===== src/rtl/poly_drv_pkg.sv =====
// Shared types and defaults for the polynomial-evaluator load sequencer.
package poly_drv_pkg;

  typedef enum logic [2:0] {
    IDLE,
    SETUP,
    PRESS,
    RELEASE,
    WAIT_RESULT,
    RESPOND
  } state_t;

  typedef logic [1:0] op_idx_t;

  localparam op_idx_t OP_A = 2'd0;
  localparam op_idx_t OP_B = 2'd1;
  localparam op_idx_t OP_C = 2'd2;
  localparam op_idx_t OP_X = 2'd3;

  localparam int DEF_WIDTH      = 8;
  localparam int DEF_GO_CYCLES  = 2;
  localparam int DEF_GAP_CYCLES = 1;
  localparam int DEF_TIMEOUT    = 16;

endpackage


===== src/rtl/go_strobe_gen.sv =====
// One operand load: 1 setup cycle, GO_CYCLES with go high, GAP_CYCLES low; done on last gap cycle.
// A start on the done cycle chains straight into the next setup with no idle bubble.
module go_strobe_gen
  import poly_drv_pkg::*;
#(
  parameter int WIDTH      = DEF_WIDTH,
  parameter int GO_CYCLES  = DEF_GO_CYCLES,
  parameter int GAP_CYCLES = DEF_GAP_CYCLES
) (
  input  logic             core_clk,
  input  logic             arst_n,
  input  logic             start,
  input  logic [WIDTH-1:0] data,
  output logic             go,
  output logic [WIDTH-1:0] load_data,
  output logic             done,
  output state_t           phase_next
);

  localparam int CNT_MAX = (GO_CYCLES > GAP_CYCLES) ? GO_CYCLES : GAP_CYCLES;
  localparam int CNT_W   = $clog2(CNT_MAX + 1);

  state_t           phase;
  state_t           phase_n;
  logic [CNT_W-1:0] cnt;
  logic [CNT_W-1:0] cnt_n;
  logic             press_last;
  logic             gap_last;

  assign press_last = (cnt == CNT_W'(GO_CYCLES - 1));
  assign gap_last   = (cnt == CNT_W'(GAP_CYCLES - 1));
  assign done       = (phase == RELEASE) && gap_last;
  assign phase_next = phase_n;

  always_comb begin
    phase_n = phase;
    cnt_n   = cnt;
    case (phase)
      SETUP: begin
        phase_n = PRESS;
        cnt_n   = '0;
      end
      PRESS: begin
        if (press_last) begin
          phase_n = RELEASE;
          cnt_n   = '0;
        end else begin
          cnt_n = cnt + 1'b1;
        end
      end
      RELEASE: begin
        if (gap_last) phase_n = IDLE;
        else          cnt_n   = cnt + 1'b1;
      end
      default: phase_n = IDLE;
    endcase
    if (start && ((phase == IDLE) || done)) phase_n = SETUP;
  end

  // load_data only changes on entry to SETUP, so it is stable across the whole press/release window
  always_ff @(posedge core_clk or negedge arst_n) begin
    if (!arst_n) begin
      phase     <= IDLE;
      cnt       <= '0;
      go        <= 1'b0;
      load_data <= '0;
    end else begin
      phase <= phase_n;
      cnt   <= cnt_n;
      go    <= (phase_n == PRESS);
      if (phase_n == SETUP) load_data <= data;
    end
  end

endmodule


===== src/rtl/poly_eval_driver.sv =====
// Loads A,B,C,X into the evaluator with Go strobes, waits for ResultValid (or TIMEOUT) and returns it.
// One request in flight; req_ready only in IDLE; the response is held until rsp_ready.
module poly_eval_driver
  import poly_drv_pkg::*;
#(
  parameter int WIDTH      = DEF_WIDTH,
  parameter int GO_CYCLES  = DEF_GO_CYCLES,
  parameter int GAP_CYCLES = DEF_GAP_CYCLES,
  parameter int TIMEOUT    = DEF_TIMEOUT
) (
  input  logic             Clock,
  input  logic             Resetn,
  input  logic             req_valid,
  output logic             req_ready,
  input  logic [WIDTH-1:0] req_a,
  input  logic [WIDTH-1:0] req_b,
  input  logic [WIDTH-1:0] req_c,
  input  logic [WIDTH-1:0] req_x,
  output logic             rsp_valid,
  input  logic             rsp_ready,
  output logic [WIDTH-1:0] rsp_data,
  output logic             rsp_timeout,
  output logic             busy,
  output logic             Go,
  output logic [WIDTH-1:0] DataIn,
  input  logic             ResultValid,
  input  logic [WIDTH-1:0] DataResult
);

  localparam int TW = $clog2(TIMEOUT);

  state_t                state;
  state_t                state_n;
  logic [3:0][WIDTH-1:0] ops;
  logic [3:0][WIDTH-1:0] ops_n;
  op_idx_t               idx;
  op_idx_t               idx_nxt;
  op_idx_t               sel;
  logic [TW-1:0]         tcnt;
  logic                  req_fire;
  logic                  strobe_start;
  logic                  strobe_done;
  logic [WIDTH-1:0]      strobe_data;
  state_t                strobe_phase_n;
  logic                  load_last;
  logic                  expired;

  assign req_ready    = (state == IDLE);
  assign busy         = (state != IDLE);
  assign req_fire     = req_valid && req_ready;
  assign idx_nxt      = idx + 2'd1;
  assign load_last    = strobe_done && (idx == OP_X);
  assign strobe_start = req_fire || (strobe_done && (idx != OP_X));
  assign ops_n        = req_fire ? {req_x, req_c, req_b, req_a} : ops;
  assign sel          = req_fire ? OP_A : idx_nxt;
  assign strobe_data  = ops_n[sel];
  assign expired      = (tcnt == TW'(TIMEOUT - 1));

  go_strobe_gen #(
    .WIDTH     (WIDTH),
    .GO_CYCLES (GO_CYCLES),
    .GAP_CYCLES(GAP_CYCLES)
  ) u_strobe (
    .core_clk  (Clock),
    .arst_n    (Resetn),
    .start     (strobe_start),
    .data      (strobe_data),
    .go        (Go),
    .load_data (DataIn),
    .done      (strobe_done),
    .phase_next(strobe_phase_n)
  );

  // During the load the top state tracks the strobe generator's phase one-for-one
  always_comb begin
    state_n = state;
    case (state)
      IDLE:                  if (req_fire) state_n = SETUP;
      SETUP, PRESS, RELEASE: state_n = load_last ? WAIT_RESULT : strobe_phase_n;
      WAIT_RESULT:           if (ResultValid || expired) state_n = RESPOND;
      RESPOND:               if (rsp_ready) state_n = IDLE;
      default:               state_n = IDLE;
    endcase
  end

  always_ff @(posedge Clock or negedge Resetn) begin
    if (!Resetn) begin
      state       <= IDLE;
      ops         <= '0;
      idx         <= OP_A;
      tcnt        <= '0;
      rsp_valid   <= 1'b0;
      rsp_data    <= '0;
      rsp_timeout <= 1'b0;
    end else begin
      state <= state_n;
      ops   <= ops_n;
      if (req_fire)                           idx <= OP_A;
      else if (strobe_done && (idx != OP_X))  idx <= idx_nxt;
      if (load_last)                  tcnt <= '0;
      else if (state == WAIT_RESULT)  tcnt <= tcnt + 1'b1;
      // A result arriving on the expiry cycle takes priority over the timeout
      if ((state == WAIT_RESULT) && (ResultValid || expired)) begin
        rsp_valid   <= 1'b1;
        rsp_data    <= ResultValid ? DataResult : '0;
        rsp_timeout <= !ResultValid;
      end else if ((state == RESPOND) && rsp_ready) begin
        rsp_valid <= 1'b0;
      end
    end
  end

endmodule


===== config.mk =====
export PLATFORM = asap7
export DESIGN_NAME = poly_eval_driver
export DESIGN_NICKNAME = d
export VERILOG_FILES = /design/src/rtl/poly_drv_pkg.sv /design/src/rtl/go_strobe_gen.sv /design/src/rtl/poly_eval_driver.sv
export SDC_FILE = /design/constraint.sdc
export NUM_CORES = 1
export LEC_CHECK = 0
export BUFFER_PORTS_ARGS = -buffer_cell BUFx2_ASAP7_75t_R
export CAP_MARGIN = 25
export CORE_MARGIN = 1
export CORE_UTILIZATION = 40
export CORNER = BC
export DETAILED_ROUTE_END_ITERATION = 10
export PLACE_DENSITY = 0.72
export SYNTH_ARGS = -nofsm -noshare
export SYNTH_HDL_FRONTEND = slang
export SYNTH_HIERARCHICAL = 1
export SYNTH_MINIMUM_KEEP_SIZE = 0
export SYNTH_SLANG_ARGS = --single-unit

===== constraint.sdc =====
# times in ps, capacitances in fF
create_clock -name Clock -period 230 [get_ports Clock]
set_input_delay 46 -clock Clock [delete_from_list [all_inputs] [get_ports Clock]]
set_output_delay 46 -clock Clock [all_outputs]
set_load 1 [all_outputs]

==> results of run 1 <==
worst max-delay path, cell delays in order (launching register included):
cell and delay, ps:
DFFASRHQNx1 60, INVx1 34, NOR3x2 33, AOI22x1 16, OA211x2 22, OR2x2 14, OA22x2 16
sequential cells by signal, summed over array words and instances (netlist names), 2 cells and up:
name,cells
idx,2
ops,32
rsp_data,8
state,3
tcnt,4
u_strobe/cnt,2
u_strobe/load_data,8
u_strobe/phase,2
routing by layer:
layer | wire length, um | track usage [%] | up-vias
M7 | 0 | 0 | -
M6 | 0 | 0 | 0
M5 | 23 | 2.04 | 0
M4 | 80 | 2.81 | 33
M3 | 415 | 12.5 | 166
M2 | 343 | 16.0 | 1741
M1 | - | - | 1220
synth_stat cells:
master	n
AND2x2	2
AND3x1	8
AND3x4	1
AND4x1	2
AND4x2	2
AO21x1	12
AO21x2	2
AO22x1	8
AO32x1	2
AOI21x1	2
AOI22x1	8
BUFx2	8
BUFx3	2
BUFx4f	2
BUFx6f	3
DFFASRHQNx1	64
INVx1	45
INVx4	1
NAND2x1	29
NOR2x1	5
NOR2x2	1
NOR3x1	1
NOR3x2	1
OA211x2	10
OA21x2	32
OA22x2	1
OAI21x1	1
OAI22x1	7
OR2x2	16
OR3x1	5
OR4x1	11
OR5x1	1
TIEHIx1	2
TIELOx1	1
XOR2x2	1
path summary, 6_finish.rpt:
kind | startpoint | endpoint | cells after the start
setup / recovery | idx[0] | u_strobe/load_data[0] | 6
hold / removal | DataResult[1] | rsp_data[1] | 2
setup reg to reg | idx[0] | u_strobe/load_data[0] | 6
hold reg to reg | u_strobe/load_data[1] | u_strobe/load_data[1] | 1
max in group asynchronous | Resetn | ops[18] | 2
min in group asynchronous | Resetn | rsp_data[7] | 2
logic make-up (layout without fill, tap and decap cells):
group / count (synthesis) / count (layout) / synth area share, %
AOI/OAI and AO/OA: 85 / 85 / 21.0
and+or+nand+nor: 85 / 85 / 17.8
DFF: 64 / 64 / 52.9
buffers and inverters: 61 / 143 / 7.60
other: 3 / 65 / 0.286
xor gates and xnor gates: 1 / 1 / 0.350
metrics by stage:
step,power [mW],utilization (%),std cells
final,2.34,51.3,521
after detailed placement,2.04,49.7,505
after global placement,2.03,49.7,505
after floorplan,1.85,-,361
after global routing,2.43,51.3,521
after CTS,2.35,51.3,521
power by group through the flow:
stage | Combinational, mW | Clock, mW | Sequential (mW)
2_1_floorplan | 0.967 | 0 | 0.880
3_3_place_gp | 1.13 | 0 | 0.895
3_5_place_dp | 1.15 | 0 | 0.895
4_1_cts | 1.15 | 0.315 | 0.884
5_1_grt | 1.20 | 0.330 | 0.896
6_report | 1.15 | 0.312 | 0.884
layout make-up:
| class | count | area, um^2 | area share, % |
|---|---|---|---|
| Inverter | 46 | 2.08 | 3.63 |
| Sequential cell | 64 | 24.3 | 42.2 |
| Clock inverter | 2 | 0.146 | 0.254 |
| Tie cell | 65 | 2.84 | 4.95 |
| Clock buffer | 14 | 1.59 | 2.77 |
| Tap cell | 78 | 2.27 | 3.96 |
| Multi-Input combinational cell | 171 | 18.0 | 31.3 |
| Timing Repair Buffer | 81 | 6.25 | 10.9 |
==> impl_metrics.json, run 1 <==
{
  "status": "finished, final reports clean",
  "fmax_ghz": 4.75,
  "finalClockSkew_ps": 2.53,
  "cts_sinks": 64,
  "h-tree-depth": 3,
  "antenna_left": 0,
  "r2r_slack_ps": 20,
  "io_buffers": 65,
  "clk_latency_ps": 46,
  "syn_avg_cell_area_um2": 0.153,
  "internal-power_mw": 1.50,
  "start_util_pct": 40.9,
  "peakVddDrop_uv": 11700,
  "rsz0062_at_grt": "false",
  "leakage_nw": 26.9,
  "syn_inst": 299,
  "critPathMaxFanout": 8,
  "grt_pass1_wl_mm": 1.41,
  "drv_slew": 0,
  "num_rows": 39,
  "cts_setup_buffers": 0,
  "pre_cts_slack_ps": 15.7,
  "post_drt_wl_per_cell_um": 1.65,
  "netlist_area_um2": 45.9,
  "drcViolationCount": 0,
  "grt_max_degree": 65,
  "dieArea_um2": 161,
  "ios": 66,
  "hold_viol_final": 0,
  "place_hpwl_um": 651,
  "die_y_um": 12.7,
  "firstDrtPassIters": 2,
  "synth_top_area_share_pct": 52.9,
  "clockBufferDepth": 2,
  "cts_tree": "done",
  "ys_top_cells_by_area": "DFFASRHQNx1 53%, OA21x2 7.1%, NAND2x1 5.5%, INVx1 4.3%, OR2x2 3.1%",
  "die_w_um": 12.7,
  "ys_warn_count": 33,
  "relSlewSlack_pct": 59.8,
  "root_buffer": "BUFx4",
  "clk_pin_slew_ps": 15,
  "cp_data_required_time_ps": 262,
  "vias": 3160,
  "fill_cells": 592,
  "fin_hold_ws_ps": 12.2,
  "ctsHoldBuffers": 0,
  "gp_congestion": 0.513,
  "grtUsageTotal_pct": 6.72,
  "dr.first_iter.drc_count": 57,
  "antenna_cells": 0,
  "comb_power_share_pct": 48.9,
  "hold_class": "primary input to flop",
  "cp.arrival_ps": 243,
  "max_cap_violations": 0,
  "period_minus_slack_ps": 210,
  "layout_commonest_cell": "BUFx2",
  "endpoint_kind": "flop",
  "critPathKind": "flop to flop",
  "setup_tns_ps": 0,
  "cts_resized": 0,
  "setup_ws_ps": 19.7,
  "place_area_um2": 55.7,
  "routed_wl_um": 862,
  "drt-vias-per-instance": 6.07,
  "start_kind": "flop",
  "power_frac_seq_pct": 37.8,
  "synth_cell_types": 35,
  "first_global_vias": 2948,
  "swShare_pct": 35.9,
  "grt-ovfl-total": 0,
  "tightest_slew_ps": 129,
  "period_share_pct": 91.5,
  "syn_to_final_growth_pct": 25.2,
  "nNetsFinal": 483,
  "drive_above_1_share_pct": 37.9,
  "setup_viol": 0,
  "powerDensity_nw_per_um2": 40800,
  "power.switching_uw": 840,
  "synth-seq-cells": 64,
  "final_cell_area_um2": 57.4,
  "cts_buffers": 9,
  "yosys.area.top_type": "DFFASRHQNx1",
  "ys_seq_area_share_pct": 52.9,
  "pwr-share-clk_pct": 13.3,
  "core_um2": 112,
  "final_cell_mix": "67 x BUFx2, 64 x DFFASRHQNx1, 64 x TIEHIx1"
}
Note: power is estimated with default switching activity, not from simulation.
==> run 2: changes to the inputs <==
- BUFFER_PORTS_ARGS: -buffer_cell BUFx2_ASAP7_75t_R -> -buffer_cell BUFx4_ASAP7_75t_R
- PLACE_DENSITY: 0.72 -> 0.7
- clock period: 230 -> 220 ps (I/O delays scaled with it)
==> run 2 against run 1 <==
Compared with the run above: fmax rose by 2.1%; largest cell class unchanged; critical path type unchanged; clock skew grew 0.13 ps; worst hold slack improved by 3.1 ps; clock-buffer cell count fell by 1; critical path depth grew 1; clock power grew 3%; first-iteration DRC count rose by 39%.
==> impl_metrics.json, run 2 (synthesized netlist as in run 1, its figures left out) <==
{
  "status": "finished, final reports clean",
  "hold_class": "primary input to flop",
  "final_cell_mix": "74 x BUFx4, 64 x DFFASRHQNx1, 64 x TIEHIx1",
  "syn_to_final_growth_pct": 29.9,
  "cts_buffers": 9,
  "leakage_nw": 29.4,
  "largest_register_ff_count": 32,
  "drcViolationCount": 0,
  "cts_sinks": 64,
  "firstDrtPassIters": 4,
  "hold_depth": 2,
  "drive_above_1_share_pct": 38.2,
  "vias": 3164,
  "grtUsageTotal_pct": 6.68,
  "drv_slew": 0,
  "grt-ovfl-total": 0,
  "first_global_vias": 2974,
  "period_minus_slack_ps": 206,
  "gp_congestion": 0.510,
  "wl_m2_um": 347,
  "num_rows": 39,
  "place_hpwl_um": 644,
  "reg2reg_from": "state[0]",
  "layout_commonest_cell": "BUFx4",
  "r2r_slack_ps": 14,
  "clockBufferDepth": 2,
  "cts_tree": "done",
  "fin_hold_ws_ps": 15.2,
  "hold_viol_final": 0,
  "start_kind": "flop",
  "tightest_slew_ps": 136,
  "top_register": "ops",
  "reg_top3": "ops x32, rsp_data x8, u_strobe/load_data x8",
  "clk_pin_slew_ps": 16,
  "period_share_pct": 93.7,
  "ios": 66,
  "powerDensity_nw_per_um2": 42200,
  "dieArea_um2": 161,
  "die_w_um": 12.7,
  "post_drt_wl_per_cell_um": 1.65,
  "clk_latency_ps": 46,
  "drt-vias-per-instance": 6.05,
  "ctsHoldBuffers": 0,
  "power.total_mw": 2.52,
  "fmax_ghz": 4.85,
  "cts_setup_buffers": 0,
  "max_cap_violations": 0,
  "m4WireLength_um": 88,
  "peakVddDrop_uv": 13900,
  "cp_data_required_time_ps": 262,
  "die_y_um": 12.7,
  "rsz0062_at_grt": "false",
  "cp.arrival_ps": 248,
  "cts_resized": 0,
  "setup_viol": 0,
  "start_util_pct": 40.9,
  "r2r_end": "u_strobe/load_data[0]",
  "hold-path-endpoint": "ops[29]",
  "setup_tns_ps": 0,
  "root_buffer": "BUFx4",
  "grt_pass1_wl_mm": 1.41,
  "grt_max_degree": 65,
  "critPathMaxFanout": 19,
  "routed-wl-m3_um": 400,
  "relSlewSlack_pct": 57.5,
  "routed_wl_um": 865,
  "final_cell_area_um2": 59.5,
  "nNetsFinal": 486,
  "hold_start": "req_x[5]",
  "worst_r2r_path_depth": 7,
  "endpoint_kind": "flop",
  "place_area_um2": 57.9,
  "dr.first_iter.drc_count": 79,
  "finalClockSkew_ps": 2.66,
  "io_buffers": 65,
  "core_um2": 112,
  "h-tree-depth": 3,
  "critPathKind": "flop to flop",
  "antenna_cells": 0,
  "antenna_left": 0,
  "fill_cells": 610
}
==> run 2: cell types whose count changed in the layout (fill, tap and decap cells not counted), sizes merged <==
cell	change
BUF	+2
==> run 2: how the worst max path moves through the flow <==
stage	from	to	depth (start not counted)
finish	state[0]	u_strobe/load_data[0]	7
global route	state[0]	u_strobe/load_data[0]	7
CTS	state[2]	busy	4
detailed placement	req_valid	u_strobe/load_data[0]	8
global placement	req_valid	u_strobe/load_data[0]	8
floorplan	state[0]	state[0]	11
==> run 2: per-stage QoR <==
| step | util [%] | setup WS, ps | std cells |
|---|---|---|---|
| 6_report | 53.2 | 13.9 | 523 |
| 5_1_grt | 53.2 | 9.08 | 523 |
| 4_1_cts | 53.2 | 14.9 | 523 |
| 3_5_place_dp | 51.7 | 1.72 | 508 |
| 3_3_place_gp | 51.7 | 2.59 | 508 |
| 2_1_floorplan | - | -28.7 | 361 |
==> run 2: report_power, final <==
| part | total [mW] | switching [mW] | internal (mW) |
|---|---|---|---|
| Combinational | 1.29 | 0.584 | 0.702 |
| Sequential | 0.908 | 0.144 | 0.764 |
| Clock | 0.321 | 0.157 | 0.165 |
| Total | 2.52 | 0.885 | 1.63 |
==> run 2: area by class of cell <==
cell class / instances / area (um^2) / area share (%)
flip-flops and latches: 64 / 24.3 / 40.7
multi-input cells: 171 / 18.0 / 30.2
repair buffers: 84 / 8.47 / 14.2
tie cells: 65 / 2.84 / 4.77
well taps: 78 / 2.27 / 3.82
inverters: 46 / 2.08 / 3.50
clock buffers: 13 / 1.47 / 2.47
clock inverters: 2 / 0.160 / 0.269
==> run 2: layer usage <==
metal	GRT usage, %	part of all wire, %
M6	0	0
M2	16.1	40
M5	2.27	3.2
M4	2.71	10
M3	12.1	46
M7	0	0
==> run 2: critical path, stage by stage (launching register included) <==
cell         delay (ps)
DFFASRHQNx1          45
AND4x2               38
BUFx3                29
NOR2x1               11
AO21x2               20
OA211x2              22
OR2x2                16
OA22x2               18
==> run 3: changes to the inputs <==
- CORE_UTILIZATION: 40 -> 55
- PLACE_DENSITY: 0.7 -> 0.88
- SYNTH_HIERARCHICAL: 1 -> default
- SYNTH_MINIMUM_KEEP_SIZE: 0 -> default
==> run 3 against run 2 <==
Compared with the run above: fmax fell by 2.4%; worst hold slack got worse by 7.2 ps; via count up 4.2%; total power is 9.8% lower; first-iteration DRC count rose by 5.1%; cell area up 1.3%; combinational power fell by 12%; clock-buffer cell count did not move; cell count up 0.57%; worst setup slack got worse by 5.1 ps; flip-flop and latch count unchanged; critical path type is now flop to output port; largest cell class unchanged.
==> impl_metrics.json, run 3 <==
{
  "status": "finished, final reports clean",
  "yosys.area.top_type": "DFFASRHQNx1",
  "grt_max_degree": 65,
  "power.switching_uw": 782,
  "cts_sinks": 64,
  "power_frac_seq_pct": 37.2,
  "antenna_left": 0,
  "fin_hold_ws_ps": 8.01,
  "worst_r2r_path_depth": 5,
  "pre_cts_slack_ps": 29.0,
  "ys_seq_area_share_pct": 50.7,
  "core_um2": 85.3,
  "syn_inst": 320,
  "syn_to_final_growth_pct": 26.2,
  "leakage_nw": 29.2,
  "fmax_ghz": 4.73,
  "internal-power_mw": 1.49,
  "finalClockSkew_ps": 3.75,
  "synth-seq-cells": 64,
  "pwr-share-clk_pct": 12.7,
  "layout_commonest_cell": "BUFx4",
  "clk_latency_ps": 45,
  "place_hpwl_um": 666,
  "hold_viol_final": 0,
  "cp.arrival_ps": 167,
  "dr.first_iter.drc_count": 83,
  "vias": 3297,
  "die_y_um": 11.3,
  "drive_above_1_share_pct": 36.5,
  "grtUsageTotal_pct": 8.81,
  "cts_tree": "done",
  "hold_class": "primary input to asynchronous set/reset pin",
  "ys_async_sr_fraction_pct": 100,
  "period_minus_slack_ps": 211,
  "relSlewSlack_pct": 57.9,
  "grt_pass1_wl_mm": 1.42,
  "ys_top_cells_by_area": "DFFASRHQNx1 51%, NAND2x1 7.1%, OA21x2 5.3%, INVx1 4.8%, AO21x1 4.4%",
  "top_register": "ops",
  "reg_top3": "ops x32, rsp_data x8, u_strobe.load_data x8",
  "cts_setup_buffers": 0,
  "synth_cell_types": 30,
  "largest_register_ff_count": 32,
  "synth.most_common_cell": "DFFASRHQNx1",
  "setup_ws_ps": 8.80,
  "start_util_pct": 56.1,
  "h-tree-depth": 3,
  "num_rows": 34,
  "firstDrtPassIters": 4,
  "post_drt_wl_per_cell_um": 1.64,
  "peakVddDrop_uv": 8890,
  "antenna_cells": 0,
  "ys_warn_count": 1,
  "clk_pin_slew_ps": 24,
  "period_share_pct": 96.0,
  "max_cap_violations": 0,
  "endpoint_kind": "output port",
  "syn_avg_cell_area_um2": 0.149,
  "start_kind": "flop",
  "routed_wl_um": 862,
  "io_buffers": 65,
  "setup_viol": 0,
  "root_buffer": "BUFx2",
  "drcViolationCount": 0,
  "nNetsFinal": 499,
  "grt-ovfl-total": 0,
  "netlist_area_um2": 47.8,
  "swShare_pct": 34.5,
  "synthTopCellsByCount": "64 x DFFASRHQNx1, 52 x INVx1, 39 x NAND2x1",
  "dieArea_um2": 128,
  "comb_power_share_pct": 50.1,
  "cp_data_required_time_ps": 176,
  "first_global_vias": 3152,
  "final_cell_mix": "65 x BUFx4, 64 x DFFASRHQNx1, 64 x TIEHIx1",
  "gp_congestion": 0.583,
  "rsz0062_at_grt": "false",
  "critPathKind": "flop to output port",
  "drt-vias-per-instance": 6.27,
  "ios": 66,
  "critPathMaxFanout": 5,
  "ctsHoldBuffers": 0,
  "synth_top_area_share_pct": 50.7,
  "synth_ff_type": "DFFASRHQNx1",
  "cts_resized": 0,
  "powerDensity_nw_per_um2": 37600,
  "die_w_um": 11.3,
  "cts_buffers": 9,
  "setup_tns_ps": 0,
  "clockBufferDepth": 2,
  "tightest_slew_ps": 135,
  "drv_slew": 0
}
-- run 3: cell types whose count changed in the layout (fill, tap and decap cells not counted), sizes merged, moves of 8 or more --
cell and delta:
OA31 +8, AO22 -8, OA211 +8, NAND2 +11
AOI211 +8, AO21 +10, OR4 -9
-- run 3: cell type report --
class | count | area, um^2
clock buffer | 13 | 1.31
clock inverter | 2 | 0.146
fill | 408 | 24.9
inverter | 53 | 2.33
multi-input combinational | 183 | 19.5
sequential | 64 | 24.3
tap | 68 | 1.98
tie | 64 | 2.80
timing repair buffer | 79 | 7.98
-- run 3: logic make-up after synthesis --
family / count (synthesis) / share of synthesized area (%)
simple gates: 84 / 15.9
flops: 64 / 50.7
xor+xnor: 2 / 0.671
compound gates: 97 / 24.2
other cells: 1 / 0.0914
buf+inv: 72 / 8.35
-- run 3: path summary, 6_finish.rpt --
| check | startpoint | slack (ps) | endpoint |
|---|---|---|---|
| min in group Clock | ResultValid | 11 | rsp_timeout |
| min reg2reg | rsp_valid | 39 | rsp_valid |
| max | state[2] | 9 | req_ready |
| max reg2reg | state[1] | 19 | u_strobe.load_data[5] |
| max in group asynchronous | Resetn | 168 | u_strobe.load_data[4] |
| min | Resetn | 8 | ops[29] |
-- run 3: metrics by stage --
stage               utilization [%]  power [mW]  std cells  instance area [um^2]
floorplan                         -        1.76        383                  50.6
global placement               68.8        1.96        508                  58.6
detailed placement             68.8        1.98        508                  58.6
CTS                            70.5        2.26        523                  60.1
global route                   70.8        2.34        526                  60.3
finish                         70.8        2.27        526                  60.3
-- run 3: layer usage --
metal	vias up	wire length, um	track usage [%]
M1	1268	-	-
M2	1752	277	18.4
M3	248	430	18.1
M4	29	123	3.41
M5	0	30	3.36
M6	0	0	0
M7	-	0	0
-- run 3: power by group through the flow --
stage	logic (mW)	clock network [mW]	registers, mW
3_3_place_gp	1.10	0	0.855
4_1_cts	1.12	0.289	0.847
5_1_grt	1.18	0.302	0.857
3_5_place_dp	1.12	0	0.861
2_1_floorplan	0.918	0	0.840
6_report	1.14	0.288	0.844
-- run 3: worst max-delay path: stages, from the launching register on --
cell and delay, ps:
DFFASRHQNx1 55, INVx1 17, OR2x2 22, INVx2 8, BUFx4 19
